--- config.mk ---
export PLATFORM = ihp-sg13g2
export DESIGN_NAME = uart_echo_top
export DESIGN_NICKNAME = d
export VERILOG_FILES = /design/src/rtl/uart_pkg.sv /design/src/rtl/uart_rx.sv /design/src/rtl/uart_echo_top.sv
export SDC_FILE = /design/constraint.sdc
export NUM_CORES = 1
export LEC_CHECK = 0
export BUFFER_PORTS_ARGS = -buffer_cell sg13g2_buf_2
export CORE_AREA = 25 25 169 172
export CTS_BUF_LIST = sg13g2_buf_8 sg13g2_buf_16
export DETAILED_ROUTE_END_ITERATION = 7
export DIE_AREA = 0 0 194 197
export PLACE_DENSITY_LB_ADDON = 0.3
export SETUP_SLACK_MARGIN = 0.3
export SLEW_MARGIN = 10
export SYNTH_ARGS = -nofsm -noshare
export SYNTH_HDL_FRONTEND = slang
export SYNTH_SLANG_ARGS = --single-unit
--- constraint.sdc ---
create_clock -name clk -period 1.6 [get_ports clk]
set_input_delay 0.32 -clock clk [delete_from_list [all_inputs] [get_ports clk]]
set_output_delay 0.32 -clock clk [all_outputs]
set_load 0.05 [all_outputs]
--- src/rtl/uart_pkg.sv ---
// Purpose: shared bit-timing helper and FSM encodings for the UART echo endpoint.
// Latency: n/a (declarations only).
// Backpressure: n/a.
package uart_pkg;

    localparam int DEFAULT_CLK_FREQ = 100_000_000;
    localparam int DEFAULT_BAUD     = 115_200;

    // Clocks per serial bit, integer-truncated (100 MHz / 115200 -> 868).
    function automatic int clks_per_bit(input int clk_freq, input int baud);
        return clk_freq / baud;
    endfunction

    localparam int CLKS_PER_BIT = clks_per_bit(DEFAULT_CLK_FREQ, DEFAULT_BAUD);

    typedef enum logic [2:0] {
        RX_IDLE     = 3'd0,
        RX_START    = 3'd1,
        RX_DATA     = 3'd2,
        RX_STOP     = 3'd3,
        RX_ERR_WAIT = 3'd4
    } rx_state_t;

    typedef enum logic [1:0] {
        TX_IDLE  = 2'd0,
        TX_START = 2'd1,
        TX_DATA  = 2'd2,
        TX_STOP  = 2'd3
    } tx_state_t;

endpackage

--- src/rtl/uart_rx.sv ---
// Purpose: 8N1 receiver with 2-flop input synchronizer, glitch and framing-error rejection.
// Latency: data/valid strobe one clock after the mid-stop-bit sample (~9.5 bits + 3 clocks after start edge).
// Backpressure: none; the valid strobe is one clock wide and must be taken or lost.
//
// Ports:
//   clk        system clock, rising edge
//   reset      synchronous, active-high
//   rxd        asynchronous serial input, idles high
//   data[7:0]  received byte, held stable after valid
//   valid      one-clock strobe: data holds a well-framed byte
//   frame_err  one-clock strobe: stop bit sampled low, byte dropped
module uart_rx
    import uart_pkg::*;
#(
    parameter int CLKS_PER_BIT = uart_pkg::CLKS_PER_BIT
) (
    input  logic       clk,
    input  logic       reset,
    input  logic       rxd,
    output logic [7:0] data,
    output logic       valid,
    output logic       frame_err
);

    localparam int               CNT_W    = $clog2(CLKS_PER_BIT);
    localparam logic [CNT_W-1:0] CNT_LAST = CNT_W'(CLKS_PER_BIT - 1);
    localparam logic [CNT_W-1:0] CNT_HALF = CNT_W'(CLKS_PER_BIT / 2);

    logic             rxd_meta_q, rxd_meta_d;
    logic             rxd_sync_q, rxd_sync_d;
    rx_state_t        state_q, state_d;
    logic [CNT_W-1:0] cnt_q, cnt_d;
    logic [2:0]       bit_idx_q, bit_idx_d;
    logic [7:0]       shreg_q, shreg_d;
    logic [7:0]       data_q, data_d;
    logic             valid_q, valid_d;
    logic             frame_err_q, frame_err_d;

    always_comb begin
        rxd_meta_d  = rxd;
        rxd_sync_d  = rxd_meta_q;
        state_d     = state_q;
        cnt_d       = cnt_q;
        bit_idx_d   = bit_idx_q;
        shreg_d     = shreg_q;
        data_d      = data_q;
        valid_d     = 1'b0;
        frame_err_d = 1'b0;

        case (state_q)
            RX_IDLE: begin
                if (!rxd_sync_q) begin
                    state_d = RX_START;
                    cnt_d   = '0;
                end
            end
            RX_START: begin
                // Half a bit in: still low means a real start bit, high means a glitch.
                if (cnt_q == CNT_HALF) begin
                    cnt_d     = '0;
                    bit_idx_d = '0;
                    state_d   = rxd_sync_q ? RX_IDLE : RX_DATA;
                end else begin
                    cnt_d = cnt_q + 1'b1;
                end
            end
            RX_DATA: begin
                // Counter was re-based at mid start bit, so each wrap lands mid-bit.
                if (cnt_q == CNT_LAST) begin
                    cnt_d     = '0;
                    shreg_d   = {rxd_sync_q, shreg_q[7:1]};
                    bit_idx_d = bit_idx_q + 1'b1;
                    if (bit_idx_q == 3'd7) begin
                        state_d = RX_STOP;
                    end
                end else begin
                    cnt_d = cnt_q + 1'b1;
                end
            end
            RX_STOP: begin
                if (cnt_q == CNT_LAST) begin
                    cnt_d = '0;
                    if (rxd_sync_q) begin
                        data_d  = shreg_q;
                        valid_d = 1'b1;
                        state_d = RX_IDLE;
                    end else begin
                        frame_err_d = 1'b1;
                        state_d     = RX_ERR_WAIT;
                    end
                end else begin
                    cnt_d = cnt_q + 1'b1;
                end
            end
            RX_ERR_WAIT: begin
                // Wait for the line to return high so a low stop bit is not taken as a new start.
                if (rxd_sync_q) begin
                    state_d = RX_IDLE;
                end
            end
            default: begin
                state_d = RX_IDLE;
            end
        endcase
    end

    always_ff @(posedge clk) begin
        if (reset) begin
            rxd_meta_q  <= 1'b1;
            rxd_sync_q  <= 1'b1;
            state_q     <= RX_IDLE;
            cnt_q       <= '0;
            bit_idx_q   <= '0;
            shreg_q     <= '0;
            data_q      <= '0;
            valid_q     <= 1'b0;
            frame_err_q <= 1'b0;
        end else begin
            rxd_meta_q  <= rxd_meta_d;
            rxd_sync_q  <= rxd_sync_d;
            state_q     <= state_d;
            cnt_q       <= cnt_d;
            bit_idx_q   <= bit_idx_d;
            shreg_q     <= shreg_d;
            data_q      <= data_d;
            valid_q     <= valid_d;
            frame_err_q <= frame_err_d;
        end
    end

    assign data      = data_q;
    assign valid     = valid_q;
    assign frame_err = frame_err_q;

endmodule

--- src/rtl/uart_echo_top.sv ---
// Purpose: UART echo endpoint; well-framed RX bytes are buffered in a 2-entry FIFO and resent on txd.
// Latency: TX start bit begins 2 clocks after the RX mid-stop-bit sample when TX is idle.
// Backpressure: none on the line; a byte arriving while the FIFO is full is dropped.
//
// Ports:
//   rxd    asynchronous serial input, idles high
//   clk    system clock, rising edge
//   reset  synchronous, active-high
//   txd    serial output, idles high, driven straight from a flop
module uart_echo_top
    import uart_pkg::*;
#(
    parameter int CLK_FREQ = 100_000_000,
    parameter int BAUD     = 115_200
) (
    input  logic rxd,
    input  logic clk,
    input  logic reset,
    output logic txd
);

    localparam int               CLKS_PER_BIT = clks_per_bit(CLK_FREQ, BAUD);
    localparam int               CNT_W        = $clog2(CLKS_PER_BIT);
    localparam logic [CNT_W-1:0] CNT_LAST     = CNT_W'(CLKS_PER_BIT - 1);

    // ---------------- receiver ----------------
    logic [7:0] rx_data;
    logic       rx_valid;
    logic       rx_frame_err;

    uart_rx #(
        .CLKS_PER_BIT(CLKS_PER_BIT)
    ) u_rx (
        .clk      (clk),
        .reset    (reset),
        .rxd      (rxd),
        .data     (rx_data),
        .valid    (rx_valid),
        .frame_err(rx_frame_err)
    );

    // ---------------- 2-entry FIFO ----------------
    logic [7:0] fifo_mem_q [2];
    logic [7:0] fifo_mem_d [2];
    logic       fifo_wr_ptr_q, fifo_wr_ptr_d;
    logic       fifo_rd_ptr_q, fifo_rd_ptr_d;
    logic [1:0] fifo_cnt_q, fifo_cnt_d;
    logic       fifo_full, fifo_empty;
    logic       fifo_push, fifo_pop;
    logic [7:0] fifo_head;

    assign fifo_full  = (fifo_cnt_q == 2'd2);
    assign fifo_empty = (fifo_cnt_q == 2'd0);
    assign fifo_head  = fifo_mem_q[fifo_rd_ptr_q];
    // valid and frame_err never coincide; the extra term keeps a bad frame out regardless.
    assign fifo_push  = rx_valid && !rx_frame_err && !fifo_full;

    always_comb begin
        fifo_mem_d    = fifo_mem_q;
        fifo_wr_ptr_d = fifo_wr_ptr_q;
        fifo_rd_ptr_d = fifo_rd_ptr_q;
        fifo_cnt_d    = fifo_cnt_q;

        if (fifo_push) begin
            fifo_mem_d[fifo_wr_ptr_q] = rx_data;
            fifo_wr_ptr_d             = ~fifo_wr_ptr_q;
        end
        if (fifo_pop) begin
            fifo_rd_ptr_d = ~fifo_rd_ptr_q;
        end
        case ({fifo_push, fifo_pop})
            2'b10:   fifo_cnt_d = fifo_cnt_q + 2'd1;
            2'b01:   fifo_cnt_d = fifo_cnt_q - 2'd1;
            default: fifo_cnt_d = fifo_cnt_q;
        endcase
    end

    // ---------------- transmitter ----------------
    tx_state_t        tx_state_q, tx_state_d;
    logic [CNT_W-1:0] tx_cnt_q, tx_cnt_d;
    logic [2:0]       tx_bit_idx_q, tx_bit_idx_d;
    logic [7:0]       tx_shreg_q, tx_shreg_d;
    logic             txd_q, txd_d;

    // txd_d is set on state transitions and otherwise held, so the line only
    // ever changes at bit boundaries.
    always_comb begin
        tx_state_d   = tx_state_q;
        tx_cnt_d     = tx_cnt_q;
        tx_bit_idx_d = tx_bit_idx_q;
        tx_shreg_d   = tx_shreg_q;
        txd_d        = txd_q;
        fifo_pop     = 1'b0;

        case (tx_state_q)
            TX_IDLE: begin
                txd_d = 1'b1;
                if (!fifo_empty) begin
                    fifo_pop   = 1'b1;
                    tx_shreg_d = fifo_head;
                    tx_cnt_d   = '0;
                    tx_state_d = TX_START;
                    txd_d      = 1'b0;
                end
            end
            TX_START: begin
                if (tx_cnt_q == CNT_LAST) begin
                    tx_cnt_d     = '0;
                    tx_bit_idx_d = '0;
                    tx_state_d   = TX_DATA;
                    txd_d        = tx_shreg_q[0];
                end else begin
                    tx_cnt_d = tx_cnt_q + 1'b1;
                end
            end
            TX_DATA: begin
                if (tx_cnt_q == CNT_LAST) begin
                    tx_cnt_d = '0;
                    if (tx_bit_idx_q == 3'd7) begin
                        tx_state_d = TX_STOP;
                        txd_d      = 1'b1;
                    end else begin
                        tx_bit_idx_d = tx_bit_idx_q + 1'b1;
                        tx_shreg_d   = {1'b0, tx_shreg_q[7:1]};
                        txd_d        = tx_shreg_q[1];
                    end
                end else begin
                    tx_cnt_d = tx_cnt_q + 1'b1;
                end
            end
            TX_STOP: begin
                // One IDLE cycle follows, giving at most one extra idle clock between frames.
                if (tx_cnt_q == CNT_LAST) begin
                    tx_cnt_d   = '0;
                    tx_state_d = TX_IDLE;
                end else begin
                    tx_cnt_d = tx_cnt_q + 1'b1;
                end
            end
            default: begin
                tx_state_d = TX_IDLE;
                txd_d      = 1'b1;
            end
        endcase
    end

    always_ff @(posedge clk) begin
        if (reset) begin
            fifo_mem_q[0] <= '0;
            fifo_mem_q[1] <= '0;
            fifo_wr_ptr_q <= 1'b0;
            fifo_rd_ptr_q <= 1'b0;
            fifo_cnt_q    <= '0;
            tx_state_q    <= TX_IDLE;
            tx_cnt_q      <= '0;
            tx_bit_idx_q  <= '0;
            tx_shreg_q    <= '0;
            txd_q         <= 1'b1;
        end else begin
            fifo_mem_q    <= fifo_mem_d;
            fifo_wr_ptr_q <= fifo_wr_ptr_d;
            fifo_rd_ptr_q <= fifo_rd_ptr_d;
            fifo_cnt_q    <= fifo_cnt_d;
            tx_state_q    <= tx_state_d;
            tx_cnt_q      <= tx_cnt_d;
            tx_bit_idx_q  <= tx_bit_idx_d;
            tx_shreg_q    <= tx_shreg_d;
            txd_q         <= txd_d;
        end
    end

    assign txd = txd_q;

endmodule

======== Yosys cells after proc, flatten, opt, wreduce, memory -nomap -nowiden ========
Index checks and enable logic that the tools add are counted.
word-level totals
  register bits ........................... 80
  input bits .............................. 3
  word-level logic and storage cells ...... 136
  output and inout port bits .............. 1
operators by class
  add/sub/neg operators ................... 6
  bitwise logic cells ..................... 6
  mux-type cells .......................... 49
  equal/unequal tests ..................... 27
  reduce and logical (&&, ||, !) cells .... 26
  $lt $le $gt $ge ......................... 3
operators by type and width
  operator               count
  $mux 8                 7
  $mux 10                5
  $mux 3                 12
  $pmux 10 s3            1
  $add 10x1->10 const B  2
  $eq 10x10->1 const B   2
  $pmux 10 s2            1
  $bwmux 16              1
  $pmux 8 s2             1
  $pmux 3 s5             1
  $ne 2x2->1 const B     7
  $mux 2                 6
  $pmux 3 s2             2
  $eq 10x9->1 const B    1
  $ne 2x1->1 const B     5
  $eq 3x3->1 const B     3
  $reduce_and 3->1       3
  $demux 8 s1            1
  $eq 2x2->1 const B     4
  $mux 1                 8
  $pmux 2 s4             1
  $reduce_and 4->1       2
  $reduce_bool 2->1      4
  $add 3x1->3 const B    2
  other kinds (21)       35

======== Longest topological paths before layout ========
Gate-level depths: netlist (run 1).
  word-level depth ........................ 6
  depth in mapped cells ................... 8
  mapped depth without buffers ............ 5

======== Cells and area by module ========
Synthesis (run 1) repeated with hierarchy kept, for this count alone.
second synthesis, totals
  cell total of the unflattened synthesis .. 459
  area, all modules ....................... 7732.7 sq um
modules (own cells, without submodules)
  module         area an instance (sq um)  seq. area each (sq um)  cells each  times used
  uart_echo_top  4376.1                    2155.5                  275         1
  uart_rx        3356.6                    1763.6                  184         1

======== Worst setup path before layout (run 1) ========
No wires, ideal clock.
  kind .................................... reg2reg
  start ................................... register tx_cnt_q[0]
  end ..................................... register tx_shreg_q[1]
  arrival ................................. 1.107 ns
  slack ................................... 0.374 ns
  path buffers ............................ 2
  required time ........................... 1.481 ns
  library setup time ...................... 0.119 ns
  cell stages (with the launch flop) ...... 8
  period minus slack after synthesis ...... 1.226 ns
  path through ............................ dfrbpq_1 > buf_8 > nand3b_1 > nor4_2 > nand2_2 > buf_4 > mux2_1 > a21o_1
between the ends
  longest elaborated chain between the ends .. 3
RTL lines
  what                               line                  text
  from (decl)                        uart_echo_top.sv:80   logic [CNT_W-1:0] tx_cnt_q, tx_cnt_d;
  from (signal assigned)             uart_echo_top.sv:165  tx_cnt_q <= tx_cnt_d;
  $eq 10x10->1                       uart_echo_top.sv:117  if (tx_cnt_q == CNT_LAST) begin
  $ne 2x2->1 (no source line)        n/a
  $reduce_and 4->1 (no source line)  n/a
  to (signal assigned)               uart_echo_top.sv:167  tx_shreg_q <= tx_shreg_d;
  to (decl)                          uart_echo_top.sv:82   logic [7:0] tx_shreg_q, tx_shreg_d;
Every way passes these cells.
A chain may end at the register's enable or synchronous reset.

======== Final worst setup path (run 1) ========
  start ................................... register u_rx.cnt_q[0]
  end ..................................... register u_rx.shreg_q[3]
between the ends
  longest elaborated chain between the ends .. 2
RTL lines
  what                               line            text
  from (decl)                        uart_rx.sv:32   logic [CNT_W-1:0] cnt_q, cnt_d;
  from (signal assigned)             uart_rx.sv:122  cnt_q <= cnt_d;
  $eq 10x10->1                       uart_rx.sv:69   if (cnt_q == CNT_LAST) begin
  $reduce_and 2->1 (no source line)  n/a
  to (signal assigned)               uart_rx.sv:124  shreg_q <= shreg_d;
  to (decl)                          uart_rx.sv:34   logic [7:0] shreg_q, shreg_d;
Every way passes these cells.

==> results by group, run 1 <==
Route
  – DR vias/cell: 5.670
  – Routed WL: 11510 um
  – DRC viols: 0
  – Initial DRC count: 170
  – Via count: 3209
  – DR pass1 iterations: 4
  – Wire per inst: 20.34 um
  – ANT nets after route: 0

Floorplanning
  – Initial core utilization: 38.15%
  – Die height: 197 um
  – IO Count: 4
  – Tap cells: 0
  – Core ar.: 20620 um^2
  – Die area: 38220 um^2
  – Die Wd: 194 um
  – Std-Cell Rows: 38

Critical path
  – FF-to-FF setup slack: 340 ps
  – Crit Path Max Fanout: 8
  – FF-to-FF path depth: 6
  – Launching point of the worst reg2reg path: u_rx.cnt_q[0]$_SDFFE_PP0P_
  – Crit. End Element: register
  – CP startpoint kind: register
  – Crit Reg-Reg Endpoint: u_rx.shreg_q[3]$_SDFFE_PP0P_
  – Crit path DAT: 1440 ps
  – WS Path Type: register to register
  – Data required, critical path: 1780 ps

STA
  – TNS Setup: 0 ps
  – Final Hold Vio Count: 0
  – Final setup violating endpoints: 0
  – Max-fanout violation count: 1
  – Post-route minimum period: 1260 ps
  – Final worst-path cycle share: 78.75%
  – Final slew viol count: 0
  – Setup Skew: 5.013 ps
  – Worst Hold Margin: 195.1 ps
  – RSZ-0062 raised after global routing: yes
  – Worst-margin pin slew: 308.1 ps
  – Slew margin rel.: 87.71%
  – Fmax: 793.7 MHz

Global route
  – GR Util Metal2: 10.39%
  – Global route overflow: 0
  – Global Route Metal4 Usage: 0%
  – Metal3 GRT Util: 6.878%
  – Vias in the first global route: 3341
  – First-pass GRT wire length: 19020 um
  – Most used routing layer: Metal2
  – Gr usage total: 4.234%
  – Largest net degree at the start of global routing: 17
  – Initial antenna violation count: 0

Min path
  – Min-Delay Path Depth: 2
  – Hold Path Class: input pin to register
  – Hold_sp: rxd
  – Worst Hold Endpoint: u_rx.rxd_meta_q$_SDFF_PP1_

Synth
  – Mapped cell area: 7865 um^2
  – Post-synth cell types: 35
  – Synth Register Bits: 80
  – Register area share after synthesis: 49.83%
  – Cells after Synth: 468
  – Synth top area cells: dfrbpq_1, mux2_1, a21oi_1
  – Post-synth top area share: 49.83%
  – Synth top cells by count: dfrbpq_1, a21oi_1, nand2_1
  – Dominant cell by count in the synthesized netlist: dfrbpq_1
  – Syn Area/Cell: 16.81 um^2
  – Ys Warns: 1
  – Synth area leader: dfrbpq_1
  – Synth Flop Type: dfrbpq_1

Clock tree
  – Clk sinks: 80
  – Maximum clock insertion buffer count: 2
  – H-tree levels: 4
  – Total CTS buffers: 17
  – Clk Tree Root Cell: buf_8
  – TritonCTS clock tree: done
  – Insertion delay to the later sink of the worst-skew pair: 290 ps
  – Clk pin slew, worst setup/hold paths: 30 ps
  – Post-CTS Hold Fix Bufs: 0

Place
  – Final HPWL DP: 8518 um
  – Port bufs: 3
  – GPL Wtd Cong: 0.4260

Status
  – Failing checks: max-fanout violations
  – Run status: finished with violations

Power
  – Leak: 0.7625 uW
  – VDD IR max: 6747 uV
  – Pwr/cell area: 554.4 nW/um^2

Cells and area
  – Area Overhead vs Synth: 17.53%
  – Nets: 571
  – Filler Cell Count: 1213
  – Layout cell share with drive strength beyond 1: 6.360%
  – ANT cells: 0

Run
  – Max-cap violations: 0
==> repair_timing <==
action | 4_1_cts | 5_1_grt
endpoints found under the setup margin | 16 | 35
resized for setup | 2 | 7
pin swaps | 1 | 3
setup buffers | 1 | 3
==> placed cells by master (no fill, tap or decap), types with 16 or more instances in the layout <==
cell       n
a21oi_1   43
and2_1    32
buf_1     28
buf_16    16
dfrbpq_1  80
mux2_1    40
nand2_1   41
nor2_1    26
nor3_1    29
o21ai_1   21
tiehi     80
==> critical path, cell delays in order, from the launching register on <==
cell,delay (ps)
dfrbpq_1,230
and2_1,120
and4_2,250
nand3_1,130
buf_2,170
mux2_1,150
and2_1,90
==> how the worst max path moves through the flow <==
| stage | slack [ps] | to | from | cells after the start |
|---|---|---|---|---|
| after global routing | 290 | tx_cnt_q[9]$_SDFFE_PP0P_ | tx_state_q[0]$_SDFFE_PP0P_ | 6 |
| after CTS | 310 | tx_bit_idx_q[2]$_SDFFE_PP0P_ | tx_cnt_q[0]$_SDFFE_PP0P_ | 6 |
| after global placement | 280 | u_rx.shreg_q[1]$_SDFFE_PP0P_ | u_rx.cnt_q[5]$_SDFFE_PP0P_ | 6 |
| after detailed placement | 210 | u_rx.shreg_q[3]$_SDFFE_PP0P_ | u_rx.cnt_q[5]$_SDFFE_PP0P_ | 6 |
| after floorplan | 370 | tx_shreg_q[1]$_SDFFE_PP0P_ | tx_cnt_q[0]$_SDFFE_PP0P_ | 7 |
| final | 340 | u_rx.shreg_q[3]$_SDFFE_PP0P_ | u_rx.cnt_q[0]$_SDFFE_PP0P_ | 6 |
==> report_power, final <==
part	switching [uW]	internal, uW	total, uW
registers	26.5	2740	2770
clock network	619	1490	2110
logic	159	83.6	242
==> sequential cells by signal, indices dropped and copies added (netlist names) <==
name	count
u_rx.valid	1
u_rx.rxd_sync_q	1
u_rx.shreg_q	8
u_rx.bit_idx_q	3
tx_state_q	2
tx_bit_idx_q	3
fifo_cnt_q	2
fifo_rd_ptr_q	1
txd	1
tx_cnt_q	10
u_rx.data	8
u_rx.state_q	3
u_rx.rxd_meta_q	1
u_rx.cnt_q	10
fifo_wr_ptr_q	1
u_rx.frame_err	1
fifo_mem_q	16
tx_shreg_q	8
==> metrics by stage <==
step / area [um^2] / power (uW) / utilization [%] / std cells / worst slack (ps)
floorplan: 8439 / 2974 / - / 547 / 374.4
global placement: 8417 / 3022 / 40.83 / 545 / 281.0
detailed placement: 8417 / 3026 / 40.83 / 545 / 214.0
CTS: 9177 / 5164 / 44.52 / 563 / 311.6
global route: 9244 / 5275 / 44.84 / 566 / 294.0
finish: 9244 / 5125 / 44.84 / 566 / 340.0
==> final cells by class <==
cell class	count	area, um^2	area share, %
clock buffer	17	749.3	8.106
inverter	12	65.32	0.7066
multi-input combinational	340	3620	39.16
sequential	80	3919	42.39
tie	80	580.6	6.281
timing repair buffer	37	310.3	3.356
==> per-layer routing <==
| layer | up-vias | share of wire (%) | wire length [um] |
|---|---|---|---|
| Metal4 | 0 | 0.94 | 108 |
| Metal3 | 29 | 42 | 4804 |
| Metal1 | 1785 | - | - |
| Metal2 | 1395 | 57 | 6598 |
| Metal5 | - | 0 | 0 |
==> logic make-up after synthesis <==
group / Yosys count / synth area share (%)
DFF: 80 / 49.83
muxes: 40 / 9.227
AOI/OAI and AO/OA: 79 / 9.826
xor gates and xnor gates: 14 / 2.584
buffers and inverters: 47 / 4.452
other: 1 / 0.09227
and+or+nand+nor: 207 / 23.99
(Power assumes the default switching activity.)
==> inputs of run 2 (changes only) <==
- clock period: 1.6 -> 1.05 ns (I/O delays scaled with it)
==> run 2 against run 1 <==
  * The run ends with max-fanout violations, negative setup slack unresolved
  * Final area increased by 17%
  * Flip-flop and latch count unchanged
  * Register-to-register slack got worse by 480 ps
  * Critical path depth unchanged
  * Largest cell class is now multi-input combinational cells
  * Largest power group unchanged
==> results by group, run 2 (synthesis gave the netlist of run 1 again) <==
Floorplanning
  – Die Wd: 194 um (unchanged)
  – Die area: 38220 um^2 (unchanged)
  – Std-Cell Rows: 38 (unchanged)
  – Die height: 197 um (unchanged)
  – Core ar.: 20620 um^2 (unchanged)
  – IO Count: 4 (unchanged)
  – Tap cells: 0 (unchanged)
  – Initial core utilization: 38.15% (unchanged)

Global route
  – Global route overflow: 0 (unchanged)
  – Initial antenna violation count: 0 (unchanged)
  – Largest net degree at the start of global routing: 17 (unchanged)
  – First-pass GRT wire length: 22870 um (+20%)
  – Vias in the first global route: 3888 (+16%)
  – Gr usage total: 5.068% (+0.83 points)

Critical path
  – Crit path DAT: 1370 ps (-70 ps)
  – CP startpoint kind: register
  – Crit Path Max Fanout: 3 (-5)
  – WS Path Type: register to register
  – Crit. End Element: register
  – Data required, critical path: 1230 ps (-550 ps)

STA
  – Final slew viol count: 0 (unchanged)
  – Fmax: 838.5 MHz (+5.7%)
  – Slew margin rel.: 88.25% (+0.54 points)
  – Max-fanout violation count: 1 (unchanged)
  – Final worst-path cycle share: 113.6% (+35 points)
  – Post-route minimum period: 1193 ps (-67.40 ps)
  – Setup Skew: 11.72 ps (+6.706 ps)
  – Worst-margin pin slew: 294.5 ps (-13.54 ps)
  – TNS Setup: -2477 ps (-2477 ps)
  – Final setup violating endpoints: 46 (+46)
  – Final Hold Vio Count: 0 (unchanged)
  – PnR worst setup slack: -142.6 ps (-482.6 ps)
  – RSZ-0062 raised after global routing: yes

Route
  – Wire per inst: 20.03 um (-1.5%)
  – DR pass1 iterations: 4 (unchanged)
  – ANT nets after route: 0 (unchanged)
  – DR vias/cell: 5.471 (-3.5%)
  – WL Metal3: 5270 um (+9.7%)
  – Routed WL: 13620 um (+18%)
  – DRC viols: 0 (unchanged)
  – Metal4 wire len: 277 um (+160%)
  – Via count: 3720 (+16%)
  – Initial DRC count: 193 (+14%)
  – Metal2 wire length: 8068 um (+22%)

Power
  – Leak: 0.6888 uW (-9.7%)
  – P_int: 6784 uW (+57%)
  – Clock group share of total power: 41.0% (-0.2 points)
  – VDD IR max: 10320 uV (+53%)
  – Sw Pwr: 1416 uW (+76%)
  – Switch share: 17.26% (+1.6 points)
  – Pwr/cell area: 760.9 nW/um^2 (+37%)
  – Seq pwr share: 51.5% (-2.5 points)
  – Logic pwr share: 7.5% (+2.8 points)

Place
  – DP Worst Slack: -71.79 ps (-285.8 ps)
  – Area post-placement: 9007 um^2 (+7.0%)
  – Port bufs: 3 (unchanged)
  – Final HPWL DP: 9098 um (+6.8%)
  – GPL Wtd Cong: 0.4291 (+0.73%)

Cells and area
  – Layout cell share with drive strength beyond 1: 23.53% (+17 points)
  – ANT cells: 0 (unchanged)
  – Most frequent cells in the layout: buf_1, tiehi, dfrbpq_1, mux2_1, and2_1
  – Biggest regs: fifo_mem_q (16), tx_cnt_q (10), u_rx.cnt_q (10)
  – Area Overhead vs Synth: 37.02%
  – Leading cell type in the layout, fill and taps excluded: buf_1
  – Max reg flops: 16 (unchanged)
  – Cell area after layout: 10780 um^2 (+17%)
  – Largest Register: fifo_mem_q
  – Nets: 670 (+17%)
  – Utilization after layout: 52.28% (+7.4 points)

Clock tree
  – H-tree levels: 4 (unchanged)
  – Total CTS buffers: 17 (unchanged)
  – Clk sinks: 80 (unchanged)
  – Clk Tree Root Cell: buf_8
  – Clk pin slew, worst setup/hold paths: 30 ps (about the same)
  – Insertion delay to the later sink of the worst-skew pair: 300 ps (about the same)
  – Post-CTS Hold Fix Bufs: 0 (unchanged)
  – TritonCTS clock tree: done
  – Maximum clock insertion buffer count: 2 (unchanged)

Run
  – Max-cap violations: 0 (unchanged)

Min path
  – Hold Path Class: input pin to register

Status
  – Failing checks: max-fanout violations, negative setup slack
  – Run status: finished with violations
[run 2: cell count changes in the layout (fill, tap and decap cells not counted), sizes merged]
cell / before / now
inv: 12 / 27
buf: 54 / 153
[run 2: through the flow]
step | hold slack (ps) | power [uW] | cells
2_1_floorplan | 266.5 | 4602 | 547
3_3_place_gp | 269.5 | 4686 | 596
3_5_place_dp | 273.4 | 4691 | 596
4_1_cts | 65.45 | 8156 | 663
5_1_grt | 31.59 | 8445 | 680
6_report | 72.31 | 8200 | 680
[run 2: critical path, cell delays in order, from the launching register on]
cell	delay, ps
dfrbpq_2	190
nand3b_1	130
nor4_2	190
buf_1	120
a21oi_2	70
or3_1	220
mux2_1	160
[run 2: routing by layer]
| metal | part of all wire (%) | GRT usage, % | vias up |
|---|---|---|---|
| Metal5 | 0 | 0 | - |
| Metal4 | 2.0 | 0 | 0 |
| Metal3 | 39 | 7.413 | 66 |
| Metal2 | 59 | 13.46 | 1651 |
| Metal1 | - | - | 2003 |
[run 2: worst paths after layout]
kind,start,end,slack (ps),cells past startpoint
hold / removal,rxd,u_rx.rxd_meta_q$_SDFF_PP1_,70,2
setup reg to reg,u_rx.cnt_q[6]$_SDFFE_PP0P_,u_rx.state_q[2]$_SDFFE_PP0P_,-140,6
setup / recovery,u_rx.cnt_q[6]$_SDFFE_PP0P_,u_rx.state_q[2]$_SDFFE_PP0P_,-140,6
hold reg to reg,u_rx.rxd_meta_q$_SDFF_PP1_,u_rx.rxd_sync_q$_SDFF_PP1_,280,1
[run 2: repair_timing]
item,4_1_cts,5_1_grt
pin swaps,51,34
endpoints found under the setup margin,79,79
gates resized for setup,58,44
setup buffers,35,17
[run 2: power by group through the flow]
stage / Combinational [uW] / Clock, uW / Sequential, uW
after floorplan: 360 / 0 / 4240
after global placement: 435 / 0 / 4250
after detailed placement: 438 / 0 / 4250
after CTS: 511 / 3430 / 4220
after global routing: 668 / 3550 / 4230
final: 611 / 3360 / 4220
[run 2: layout make-up]
type / instances / area (um^2)
multi-input combinational: 340 / 3972
clock inverter: 15 / 81.65
timing repair buffer: 136 / 1383
fill: 1127 / 9838
tie: 80 / 580.6
inverter: 12 / 67.13
clock buffer: 17 / 749.3
sequential: 80 / 3945
==> inputs of run 3 (changes only) <==
- CORE_AREA: 25 25 169 172 -> 25 25 139 154
- DIE_AREA: 0 0 194 197 -> 0 0 164 179
- GPL_TIMING_DRIVEN: default -> 1
==> run 3 against run 2 <==
  * The run still ends with max-fanout violations, negative setup slack unresolved
  * Clock skew is 1.5 ps lower
  * Worst setup slack improved by 3.1 ps
  * Sequential power hardly changed
  * Power fell by 0.94%
  * Clock-buffer cell count is the same
  * Register-to-register slack is essentially flat
  * Critical path type unchanged
==> results by group, run 3 (synthesis gave the netlist of run 1 again) <==
Floorplanning
  – Die Wd: 164 um (-15%)
  – Initial core utilization: 55.66% (+18 points)
  – Die area: 29360 um^2 (-23%)
  – Std-Cell Rows: 33 (-13%)
  – Core ar.: 14130 um^2 (-31%)
  – Die height: 179 um (-9.1%)
  – Tap cells: 0 (unchanged)
  – IO Count: 4 (unchanged)

Route
  – ANT nets after route: 0 (unchanged)
  – Wire per inst: 22.74 um (+14%)
  – Initial DRC count: 331 (+72%)
  – DR vias/cell: 6.015 (+9.9%)
  – DR pass1 iterations: 6 (+2)
  – Via count: 4078 (+9.6%)
  – DRC viols: 0 (unchanged)
  – Routed WL: 15420 um (+13%)

STA
  – RSZ-0062 raised after global routing: yes
  – Final setup violating endpoints: 50 (+8.7%)
  – Fmax: 840.7 MHz (+0.26%)
  – Final slew viol count: 0 (unchanged)
  – Max-fanout violation count: 1 (unchanged)
  – Worst-margin pin slew: 235.3 ps (-59.28 ps)
  – Slew margin rel.: 90.62% (+2.4 points)
  – Final Hold Vio Count: 0 (unchanged)
  – Post-route minimum period: 1189 ps (-3.069 ps)
  – Final worst-path cycle share: 113.3% (-0.29 points)
  – PnR worst setup slack: -139.5 ps (+3.069 ps)
  – Setup Skew: 10.24 ps (-1.476 ps)

Cells and area
  – Area Overhead vs Synth: 36.36%
  – Largest Register: fifo_mem_q
  – Multi-input gate area: 3943 um^2 (-0.73%)
  – Register area: 3948 um^2 (about the same)
  – Leading cell type in the layout, fill and taps excluded: buf_1
  – Max reg flops: 16 (unchanged)
  – Cell area after layout: 10720 um^2 (-0.49%)
  – Biggest regs: fifo_mem_q (16), tx_cnt_q (10), u_rx.cnt_q (10)
  – Final cell count without fillers: 678 (-0.29%)
  – ANT cells: 0 (unchanged)
  – Layout cell share with drive strength beyond 1: 23.45% (-0.078 points)
  – Nets: 668 (-0.30%)
  – Filler Cell Count: 537 (-52%)
  – Most frequent cells in the layout: buf_1, tiehi, dfrbpq_1, mux2_1, buf_2

Critical path
  – Crit. End Element: register
  – FF-to-FF path depth: 7 (+1)
  – Data required, critical path: 1230 ps (about the same)
  – WS Path Type: register to register
  – Crit path DAT: 1360 ps (about the same)
  – Crit Path Max Fanout: 6 (+3)
  – CP startpoint kind: register

Global route
  – Largest net degree at the start of global routing: 17 (unchanged)
  – Vias in the first global route: 3939 (+1.3%)
  – First-pass GRT wire length: 23990 um (+4.9%)
  – Initial antenna violation count: 0 (unchanged)
  – Gr usage total: 7.021% (+2.0 points)
  – Global route overflow: 0 (unchanged)

Min path
  – Hold Path Class: input pin to register
  – Min-Delay Path Depth: 2 (unchanged)

Clock tree
  – Clk pin slew, worst setup/hold paths: 30 ps (about the same)
  – Total CTS buffers: 17 (unchanged)
  – Maximum clock insertion buffer count: 2 (unchanged)
  – Post-CTS Hold Fix Bufs: 0 (unchanged)
  – Clk sinks: 80 (unchanged)
  – Clk Tree Root Cell: buf_8
  – Insertion delay to the later sink of the worst-skew pair: 300 ps (about the same)
  – TritonCTS clock tree: done
  – H-tree levels: 4 (unchanged)

Place
  – Final HPWL DP: 9398 um (+3.3%)
  – Placed cells: 591 (-0.84%)
  – Port bufs: 3 (unchanged)
  – Area post-placement: 8954 um^2 (-0.58%)
  – GPL Wtd Cong: 0.4588 (+6.9%)

Status
  – Run status: finished with violations
  – Failing checks: max-fanout violations, negative setup slack

Power
  – VDD IR max: 9811 uV (-5.0%)
  – Leak: 0.3032 uW (-56%)
  – Total power: 8123 uW (-0.94%)
  – Pwr/cell area: 757.4 nW/um^2 (-0.45%)

Run
  – Max-cap violations: 0 (unchanged)
-- run 3: cell types whose count changed in the layout (fill, tap and decap cells not counted), sizes merged --
cell,change
buf,-2
-- run 3: layout make-up --
cell class                 count  share of cell area (%)
clock inverter                15                  0.7613
sequential                    80                   36.81
clock buffer                  17                   6.987
tie                           80                   5.414
inverter                      12                  0.6090
timing repair buffer         134                   12.65
multi-input combinational    340                   36.76
-- run 3: path summary, 6_finish.rpt --
check                        startpoint                    endpoint  slack, ps
min reg2reg  u_rx.rxd_meta_q$_SDFF_PP1_  u_rx.rxd_sync_q$_SDFF_PP1_        290
min                                 rxd  u_rx.rxd_meta_q$_SDFF_PP1_         80
max            tx_cnt_q[2]$_SDFFE_PP0P_    tx_cnt_q[8]$_SDFFE_PP0P_       -140
max reg2reg    tx_cnt_q[2]$_SDFFE_PP0P_    tx_cnt_q[8]$_SDFFE_PP0P_       -140
-- run 3: critical path, stage by stage (launching register included) --
cell and delay, ps:
dfrbpq_1 170, nand3b_1 100, buf_4 100, nor4_2 170, buf_2 170, nor2_2 70, a221oi_1 190, nor2_1 90
-- run 3: through the flow --
stage | hold WS, ps | TNS [ps] | setup WS (ps) | utilization [%]
2_1_floorplan | 266.5 | -1876 | -121.4 | -
3_3_place_gp | 275.0 | -472.1 | -47.76 | 63.37
3_5_place_dp | 276.8 | -1403 | -93.65 | 63.37
4_1_cts | 72.86 | -995.9 | -72.46 | 73.50
5_1_grt | 53.67 | -7472 | -223.2 | 75.90
6_report | 79.96 | -3410 | -139.5 | 75.90
-- run 3: routing by layer --
metal | wire length, um | up-vias | track usage [%]
Metal1 | - | 2009 | -
Metal2 | 8685 | 1819 | 20.28
Metal3 | 5248 | 245 | 9.060
Metal4 | 1461 | 5 | 0.07817
Metal5 | 22 | - | 0
-- run 3: repair_timing --
| item | 4_1_cts | 5_1_grt |
|---|---|---|
| gates resized for setup | 55 | 44 |
| setup buffers | 42 | 13 |
| pin swaps | 44 | 33 |
| endpoints found under the setup margin | 79 | 79 |
-- run 3: power breakdown --
part / switching, uW / internal, uW
clock network: 1030 / 2320
registers: 36.7 / 4190
logic: 327 / 223
